==> src/rtl/fetch_decode_alu.sv <==
// Single-cycle IR, decoder, immediate extender and ALU for a MIPS-like subset.
// Ports: clk/rst_n, ir_load+inst_in capture, rs/rt data in; IR fields, controls, alu_out, zf out.
module fetch_decode_alu (
  input  logic        clk,
  input  logic        rst_n,
  input  logic        ir_load,
  input  logic [31:0] inst_in,
  input  logic [31:0] rs_data,
  input  logic [31:0] rt_data,
  output logic [31:0] inst,
  output logic [4:0]  rs,
  output logic [4:0]  rt,
  output logic [4:0]  rd,
  output logic [15:0] imm16,
  output logic [25:0] imm26,
  output logic [31:0] imm_ext,
  output logic [3:0]  alu_ctr,
  output logic        reg_dst,
  output logic        reg_wrt,
  output logic        mem_read,
  output logic        mem_wrt,
  output logic        mem_reg,
  output logic        alu_src,
  output logic        branch,
  output logic        jump,
  output logic [31:0] alu_out,
  output logic        zf
);

  localparam logic [3:0] ALU_AND = 4'b0000;
  localparam logic [3:0] ALU_OR  = 4'b0001;
  localparam logic [3:0] ALU_ADD = 4'b0010;
  localparam logic [3:0] ALU_SUB = 4'b0110;
  localparam logic [3:0] ALU_SLT = 4'b0111;
  localparam logic [3:0] ALU_NOR = 4'b1100;

  localparam logic [5:0] OP_R    = 6'b000000;
  localparam logic [5:0] OP_LW   = 6'b100011;
  localparam logic [5:0] OP_SW   = 6'b101011;
  localparam logic [5:0] OP_BEQ  = 6'b000100;
  localparam logic [5:0] OP_ADDI = 6'b001000;
  localparam logic [5:0] OP_ANDI = 6'b001100;
  localparam logic [5:0] OP_ORI  = 6'b001101;
  localparam logic [5:0] OP_J    = 6'b000010;

  logic [5:0]  op;
  logic [5:0]  funct;
  logic        is_r;
  logic [31:0] opb;

  always_ff @(posedge clk or negedge rst_n) begin
    if (!rst_n)       inst <= 32'h0;
    else if (ir_load) inst <= inst_in;
  end

  assign op    = inst[31:26];
  assign funct = inst[5:0];
  assign rs    = inst[25:21];
  assign rt    = inst[20:16];
  assign rd    = inst[15:11];
  assign imm16 = inst[15:0];
  assign imm26 = inst[25:0];
  assign is_r  = (op == OP_R);

  // Logical immediates zero-extend; everything else sign-extends.
  assign imm_ext = (op == OP_ANDI || op == OP_ORI)
                 ? {16'h0, imm16}
                 : {{16{imm16[15]}}, imm16};

  always_comb begin
    alu_ctr  = ALU_ADD;
    reg_dst  = 1'b0;
    reg_wrt  = 1'b0;
    mem_read = 1'b0;
    mem_wrt  = 1'b0;
    mem_reg  = 1'b0;
    alu_src  = 1'b0;
    branch   = 1'b0;
    jump     = 1'b0;
    unique case (1'b1)
      is_r && funct == 6'b100000: begin
        alu_ctr = ALU_ADD; reg_dst = 1'b1; reg_wrt = 1'b1;
      end
      is_r && funct == 6'b100010: begin
        alu_ctr = ALU_SUB; reg_dst = 1'b1; reg_wrt = 1'b1;
      end
      is_r && funct == 6'b100100: begin
        alu_ctr = ALU_AND; reg_dst = 1'b1; reg_wrt = 1'b1;
      end
      is_r && funct == 6'b100101: begin
        alu_ctr = ALU_OR;  reg_dst = 1'b1; reg_wrt = 1'b1;
      end
      is_r && funct == 6'b101010: begin
        alu_ctr = ALU_SLT; reg_dst = 1'b1; reg_wrt = 1'b1;
      end
      is_r && funct == 6'b100111: begin
        alu_ctr = ALU_NOR; reg_dst = 1'b1; reg_wrt = 1'b1;
      end
      op == OP_LW: begin
        alu_src = 1'b1; reg_wrt = 1'b1;
        mem_read = 1'b1; mem_reg = 1'b1;
      end
      op == OP_SW: begin
        alu_src = 1'b1; mem_wrt = 1'b1;
      end
      op == OP_BEQ: begin
        alu_ctr = ALU_SUB; branch = 1'b1;
      end
      op == OP_ADDI: begin
        alu_src = 1'b1; reg_wrt = 1'b1;
      end
      op == OP_ANDI: begin
        alu_ctr = ALU_AND; alu_src = 1'b1; reg_wrt = 1'b1;
      end
      op == OP_ORI: begin
        alu_ctr = ALU_OR; alu_src = 1'b1; reg_wrt = 1'b1;
      end
      op == OP_J: jump = 1'b1;
      default: ;
    endcase
  end

  assign opb = alu_src ? imm_ext : rt_data;

  always_comb begin
    alu_out = 32'h0;
    unique case (alu_ctr)
      ALU_AND: alu_out = rs_data & opb;
      ALU_OR:  alu_out = rs_data | opb;
      ALU_ADD: alu_out = rs_data + opb;
      ALU_SUB: alu_out = rs_data - opb;
      ALU_SLT: alu_out = {31'h0, $signed(rs_data) < $signed(opb)};
      ALU_NOR: alu_out = ~(rs_data | opb);
      default: alu_out = 32'h0;
    endcase
  end

  assign zf = (alu_out == 32'h0);

endmodule

==> config.mk <==
export PLATFORM = asap7
export DESIGN_NAME = fetch_decode_alu
export DESIGN_NICKNAME = d
export VERILOG_FILES = /design/src/rtl/fetch_decode_alu.sv
export SDC_FILE = /design/constraint.sdc
export NUM_CORES = 1
export LEC_CHECK = 0
export ABC_AREA = 1
export BUFFER_PORTS_ARGS = -buffer_cell BUFx4_ASAP7_75t_R
export CORE_ASPECT_RATIO = 2
export CORE_UTILIZATION = 62
export CORNER = TC
export DETAILED_ROUTE_END_ITERATION = 10
export PLACE_DENSITY_LB_ADDON = 0.15
export SYNTH_ARGS = -nofsm -noshare
export SYNTH_HDL_FRONTEND = slang
export SYNTH_SLANG_ARGS = --single-unit
==> constraint.sdc <==
# times in ps, capacitances in fF
create_clock -name clk -period 2400 [get_ports clk]
set_input_delay 480 -clock clk [delete_from_list [all_inputs] [get_ports clk]]
set_output_delay 480 -clock clk [all_outputs]
set_load 1 [all_outputs]
==> results of run 1 <==
[synthesized netlist by cell type (all sizes together)]
cell type    n
OR2          8
MAJ         22
OR4          2
AND4         3
NAND2      217
OR3          7
AND5         1
OA211        2
AND2        49
AOI22        1
AO21        78
NOR2       230
INV        264
AO221       11
BUF        144
OAI21      157
AND3        28
XOR2        10
OAI22        3
NOR3        38
OA22         1
AO32         5
XNOR2        1
TIEHI        1
AOI211       5
OA21        26
DFFASRHQN   32
AO22         3
AOI21      209
AOI221       2
NAND3       42
FA           3
[worst max path at each step]
stage,startpoint,endpoint,slack (ps),cells after the start
final,rt_data[11],zf,835,29
after global routing,rt_data[11],zf,812,29
after CTS,rt_data[11],zf,841,29
after detailed placement,rt_data[11],zf,842,29
after global placement,rt_data[11],zf,849,29
after floorplan,rt_data[20],zf,958,28
[worst reg2reg max path: stages, from the launching register on]
cell and delay (ps):
DFFASRHQNx1 104, NOR2x1 29, AO21x1 26
[cell families (layout without fill, tap and decap cells)]
| group | count (synthesis) | after routing | synth area share [%] |
|---|---|---|---|
| other | 1 | 32 | 0.0269 |
| and+or+nand+nor | 625 | 625 | 39.4 |
| buffers and inverters | 408 | 546 | 14.7 |
| xor gates and xnor gates | 11 | 11 | 1.09 |
| adders and majority gates | 25 | 25 | 2.15 |
| DFF | 32 | 32 | 7.47 |
| AOI/OAI and AO/OA | 503 | 503 | 35.1 |
[cell usage in the layout (no fill, tap or decap), drive strengths merged, types with 7 or more instances in the layout]
cell type / n
OR2: 8
BUF: 281
AO221: 11
AO21: 78
DFFASRHQN: 32
OR3: 7
AND2: 49
MAJ: 22
TIEHI: 32
OAI21: 157
NAND2: 217
NAND3: 42
NOR3: 38
XOR2: 10
AND3: 28
AOI21: 209
OA21: 26
INV: 265
NOR2: 230
[metal layers]
layer / up-vias / part of all wire, % / global-route usage [%]
M6: 0 / 0 / 0
M4: 244 / 8.6 / 4.15
M5: 0 / 11 / 11.5
M1: 5404 / - / -
M3: 910 / 56 / 40.4
M2: 7368 / 25 / 25.6
M7: - / 0 / 0
[power by group]
part	switching (uW)	total [uW]	internal [uW]
clock	5.81	15.8	10.0
combinational	75.5	126	50.2
sequential	2.61	16.6	14.0
[per-stage QoR]
step           std cells  total power [uW]  area (um2)
6_report            1942               158         186
5_1_grt             1942               164         186
4_1_cts             1942               158         186
3_5_place_dp        1934               142         184
3_3_place_gp        1934               141         184
2_1_floorplan       1636               112         164
[cell type report]
type,instances,area [um2]
Sequential cell,32,12.1
Timing Repair Buffer,274,27.8
Inverter,264,11.7
Clock inverter,1,0.0729
Tie cell,32,1.40
Clock buffer,7,1.22
Fill cell,1568,72.9
Tap cell,168,4.90
Multi-Input combinational cell,1164,126
==> summary.txt, run 1 <==
Status
  – Status: finished clean

Hold path
  – Hold depth: 2
  – Hold Path Sink: inst[17]$_DFFE_PN0P_
  – Hold Path Class: reg2reg
  – HP Start: inst[17]$_DFFE_PN0P_

Critical path
  – Setup CP Type: in2out
  – Buffer and inverter count on the worst path: 4
  – Slowest stage delay, CP: 41 ps
  – Top cell by count, worst path: NAND2x1
  – Data arrival, critical path: 1085 ps
  – RR Startpoint: inst[30]$_DFFE_PN0P_
  – Reg-to-reg endpoint: inst[30]$_DFFE_PN0P_
  – CP max FO: 7
  – CP Launch Type: input port
  – Top delay family on crit path: simple AND/OR/NAND/NOR gates
  – Nature of the critical path endpoint: output pin
  – Worst Path Required: 1920 ps
  – Crit path max-delay cell type: NAND2x1
  – Reg-to-reg setup timing slack: 2237 ps
  – Reg2Reg Depth: 2

Floorplanning
  – IO Pins: 265
  – Num rows: 84
  – Die width: 13.4 um
  – Die Y: 24.9 um
  – Core ar.: between 200 and 300 um2
  – Die ar.: 335 um2
  – Starting Density: 62.9%

Timing
  – Hold slack final: 77.6 ps
  – Max transition margin: around a third
  – Crit path time final: approximately 1600 ps
  – Final Hold Viols: 0
  – Fmax: 0.639 GHz
  – RSZ-0062 raised after global routing: false
  – Setup Viol. Count Final: 0
  – Final Cycle Share: 65.2%
  – Final worst slack: 835 ps
  – Clock Skew: 0 ps
  – Worst Max-Slew Pin Slew: around 210 ps
  – Max-slew violation count: 0
  – TNS Setup: 0 ps

Clocking
  – CTS tree: done
  – TritonCTS buffer count: 5
  – Clock slew at reported path FFs: 14 ps
  – Clk root buf: BUFx8
  – Clock buffer depth: 2
  – CTS Sinks: 32
  – Setup Buffers After CTS: 0
  – Htree depth: 2
  – # resized after CTS: 0
  – Hold Buf Count CTS: 0
  – Clk Latency, worst-skew pair: 48 ps

Synthesis
  – Sequential fraction of the synthesis area: between 7 and 8%
  – Synth warn: 1
  – Share of the synthesized area in the top cell type: approximately 15%
  – Cells after Synth: 1,605
  – Area contributors post-synth: AOI21x1 (15%), NOR2x1 (12%), OAI21x1 (11%)
  – Post-Syn Area: 162 um2
  – Synth Register Bits: 32
  – Synth unique cells: 45
  – Syn_area_per_cell: 0.101 um2
  – Largest area contributor in the netlist: AOI21x1

Routing
  – DR vias: 13,900
  – Vias per cell: between 7 and 8
  – Drt wl/cell: 2.39 um
  – WL M2: 1.15 mm
  – M3 WL: 2.59 mm
  – DRC viols: 0
  – Starting DRT DRC Count: roughly 160
  – Routed WL: 4.64 mm
  – DR WL M4: 401 um
  – Post-route ant nets: 0
  – Drt pass-1 iters: 4

Cells and area
  – Reg with most FFs: inst
  – Final Core Density: 71.8%
  – Biggest regs: inst (32)
  – Share of layout cells above drive strength 1: 26.0%
  – NumNets Final: 1,875
  – Flip-flop count of the largest register after layout: 32
  – Area Growth Syn to Fin: 14.2%
  – ANT cells: 0

Placement
  – Port-buffer cells: 264
  – Final GP Congestion: 0.681
  – Dpl ws: roughly 840 ps
  – Post-DP HPWL: just over 4 mm

Pwr
  – PwrDens: between 800 and 900 mW/mm2
  – Static leakage: between 0.1 and 0.15 uW
  – VDD IR-drop max: 0.000235 V

Run
  – Max_cap viols: 0

Global routing
  – Vias in the first global route: 13,800
  – Gr ovfl total: 0
  – Largest net degree at the start of global routing: 65
  – All-Layer GR Usage: 17.0%
  – Global-route wire length before repair: 7.01 mm
(Power assumes the default switching activity.)
==> run 2, diff against run 1 <==
ABC_AREA = 0   (was 1)
CORE_UTILIZATION = 58   (was 62)
clock period = 1538 ps   (was 2400 ps; I/O delays follow)
==> run 2 against run 1 <==
  * Critical path depth down 5
  * Synthesized area shrank 1.6%
  * Sequential share of layout area rose by 0.26 points
  * Register-to-register slack worse by 870 ps
  * Hold slack got worse by 0.11 ps
  * Largest cell class unchanged
  * Sequential power is 57% higher
  * Total power increased by 56%
==> summary.txt, run 2 <==
Routing
  – DR vias: 14,700 (+5.8%)
  – Post-route ant nets: 0 (unchanged)
  – Routed WL: 5.21 mm (+12%)
  – Drt wl/cell: 2.95 um (+24%)
  – Drt pass-1 iters: 4 (unchanged)
  – Vias per cell: 8.36 (+17%)
  – Starting DRT DRC Count: 382 (+150%)
  – DRC viols: 0 (unchanged)

Synthesis
  – Most common cell in the synthesized netlist: BUFx2
  – Post-synth ARST share: 100% (unchanged)
  – Share of the synthesized area in the top cell type: 10.1% (-4.9 points)
  – Area contributors post-synth: AO21x1 (10%), BUFx2 (9.2%), DFFASRHQNx1 (7.6%)
  – Largest area contributor in the netlist: AO21x1
  – Synth unique cells: 45 (unchanged)
  – Post-Syn Area: 160 um2 (-1.6%)
  – Syn_area_per_cell: 0.107 um2 (+5.5%)
  – Synth warn: 1 (unchanged)
  – Top FF cell, synth: DFFASRHQNx1
  – Synth Register Bits: 32 (unchanged)
  – Sequential fraction of the synthesis area: 7.59% (+0.12 points)
  – Cells after Synth: 1,497 (-6.7%)
  – Commonest cells post-synth: BUFx2 (202), AO21x1 (184), INVx1 (114)

Timing
  – Max-slew violation count: 0 (unchanged)
  – Worst Max-Slew Pin Slew: 247 ps (+36.9 ps)
  – Max transition margin: 22.7% (-12 points)
  – Clock Skew: 0 ps (unchanged)
  – TNS Setup: 0 ps (unchanged)
  – RSZ-0062 raised after global routing: false
  – Final Cycle Share: 95.1%
  – Final Hold Viols: 0 (unchanged)
  – Crit path time final: 1463 ps
  – Setup Viol. Count Final: 0 (unchanged)
  – Hold slack final: 77.5 ps (-0.108 ps)
  – Final worst slack: 75.0 ps (-760 ps)
  – Fmax: 0.684 GHz

Clocking
  – Clk root buf: BUFx8
  – Htree depth: 2 (unchanged)
  – Clk Latency, worst-skew pair: 47 ps (about the same)
  – Hold Buf Count CTS: 0 (unchanged)
  – Clock slew at reported path FFs: 15 ps (about the same)
  – TritonCTS buffer count: 5 (unchanged)
  – CTS tree: done
  – CTS Sinks: 32 (unchanged)
  – # resized after CTS: 0 (unchanged)
  – Clock buffer depth: 2 (unchanged)
  – Setup Buffers After CTS: 0 (unchanged)

Floorplanning
  – Die ar.: 350 um2 (+4.6%)
  – Die width: 13.7 um (+2.2%)
  – Starting Density: 59.0% (-3.9 points)
  – IO Pins: 265 (unchanged)
  – Num rows: 86 (+2.4%)
  – Core ar.: 271 um2 (+4.8%)
  – Die Y: 25.5 um (+2.3%)

Pwr
  – PwrDens: 1390 mW/mm2 (+63%)
  – Switching share of power: 44.8% (-8.2 points)
  – VDD IR-drop max: 0.000392 V (+67%)
  – Pint: 137 uW (+84%)
  – Clock power frac: 9.3% (-0.7 points)
  – Power consumption: 248 uW (+56%)
  – Static leakage: 0.148 uW (+3.5%)
  – Net switching power: 111 uW (+32%)
  – Combinational fraction of design power: 80.2% (+0.7 points)
  – Reg power frac: 10.5% (about the same)

Cells and area
  – Biggest regs: inst (32)
  – Design Area, Final: 179 um2 (-3.8%)
  – Share of layout cells above drive strength 1: 45.7% (+20 points)
  – Flip-flop count of the largest register after layout: 32 (unchanged)
  – Reg with most FFs: inst
  – Most frequent cells in the layout: BUFx4 (264), AO21x1 (184), INVx1 (114)
  – NumNets Final: 1,692 (-9.8%)
  – Area Growth Syn to Fin: 11.7%
  – ANT cells: 0 (unchanged)
  – Commonest non-fill, non-tap cell in the layout: BUFx4

Global routing
  – Vias in the first global route: 13,900 (+0.57%)
  – Gr ovfl total: 0 (unchanged)
  – Global-route wire length before repair: 7.58 mm (+8.0%)
  – All-Layer GR Usage: 17.3% (+0.39 points)
  – Largest net degree at the start of global routing: 65 (unchanged)

Critical path
  – RR Startpoint: inst[30]$_DFFE_PN0P_
  – Data arrival, critical path: 1155 ps (+70 ps)
  – Worst Path Required: 1230 ps (-690 ps)
  – CP Launch Type: flip-flop
  – Setup CP Type: reg2out
  – CP max FO: 46 (+39)
  – Worst setup path start: inst[28]$_DFFE_PN0P_
  – Nature of the critical path endpoint: output pin

Status
  – Status: finished clean

Placement
  – Port-buffer cells: 264 (unchanged)
  – Post-DP Area: 177 um2 (-3.8%)
  – Dpl ws: 146 ps (-696 ps)
  – Final GP Congestion: 0.693 (+1.8%)
  – Post-DP HPWL: 4.34 mm (+5.1%)

Hold path
  – Hold Path Class: reg2reg
  – HP Start: inst[19]$_DFFE_PN0P_

Run
  – Max_cap viols: 0 (unchanged)
-- run 2: layer usage --
| metal | vias up | track usage, % | wire (um) |
|---|---|---|---|
| M2 | 7855 | 26.4 | 1320 |
| M4 | 286 | 3.99 | 476 |
| M6 | 2 | 0.0180 | 0 |
| M3 | 1149 | 41.0 | 2840 |
| M1 | 5444 | - | - |
| M7 | - | 0.273 | 9 |
| M5 | 2 | 12.3 | 558 |
-- run 2: power by group through the flow --
stage	sequential, uW	combinational, uW	clock, uW
after floorplan	23.8	154	0
after global placement	26.4	196	0
after detailed placement	26.5	197	0
after CTS	26.1	197	23.4
after global routing	26.4	205	24.3
final	26.1	199	23.0
-- run 2: layout make-up --
| cell class | count | area [um2] |
|---|---|---|
| repair buffers | 273 | 27.7 |
| inverters | 119 | 5.28 |
| fillers | 1585 | 92.3 |
| multi-input cells | 1127 | 126 |
| flip-flops and latches | 32 | 12.1 |
| clock inverters | 1 | 0.0875 |
| tie cells | 32 | 1.40 |
| well taps | 172 | 5.02 |
| clock buffers | 7 | 1.12 |
-- run 2: final timing paths --
kind                                   endpoint  slack, ps  cells past startpoint
max                                          zf         75                     24
min                        inst[19]$_DFFE_PN0P_         78                      2
max reg2reg                inst[30]$_DFFE_PN0P_       1364                      3
min reg2reg                inst[19]$_DFFE_PN0P_         78                      2
max in group asynchronous  inst[12]$_DFFE_PN0P_       1240                      1
min in group asynchronous   inst[1]$_DFFE_PN0P_        270                      1
-- run 2: worst max-delay path, stage by stage (launching register included) --
cell	delay, ps
DFFASRHQNx1	107
INVx2	37
OR3x1	58
AO21x2	62
INVx2	84
AND2x2	97
AOI21x1	60
MAJx2	43
MAJx2	26
AO21x1	18
AO21x1	22
AOI21x1	17
OR5x1	49
OA211x2	39
FAx1	22
OR3x1	22
AND3x1	28
AND5x1	43
AND4x1	32
AND5x1	42
AND4x1	31
AND4x1	33
AND5x2	42
AND5x2	40
BUFx4	24
-- run 2: kinds of logic after synthesis --
| kind of cell | count (synthesis) | synth area share (%) |
|---|---|---|
| simple gates | 476 | 27.8 |
| compound gates | 521 | 38.6 |
| xor+xnor | 81 | 8.15 |
| buf+inv | 337 | 13.7 |
| fa+ha+maj | 49 | 4.16 |
| other cells | 1 | 0.0274 |
| flops | 32 | 7.59 |
-- run 2: through the flow --
stage | util [%] | std cells
after floorplan | - | 1528
after global placement | 65.5 | 1755
after detailed placement | 65.5 | 1755
after CTS | 65.9 | 1763
after global routing | 65.9 | 1763
final | 65.9 | 1763
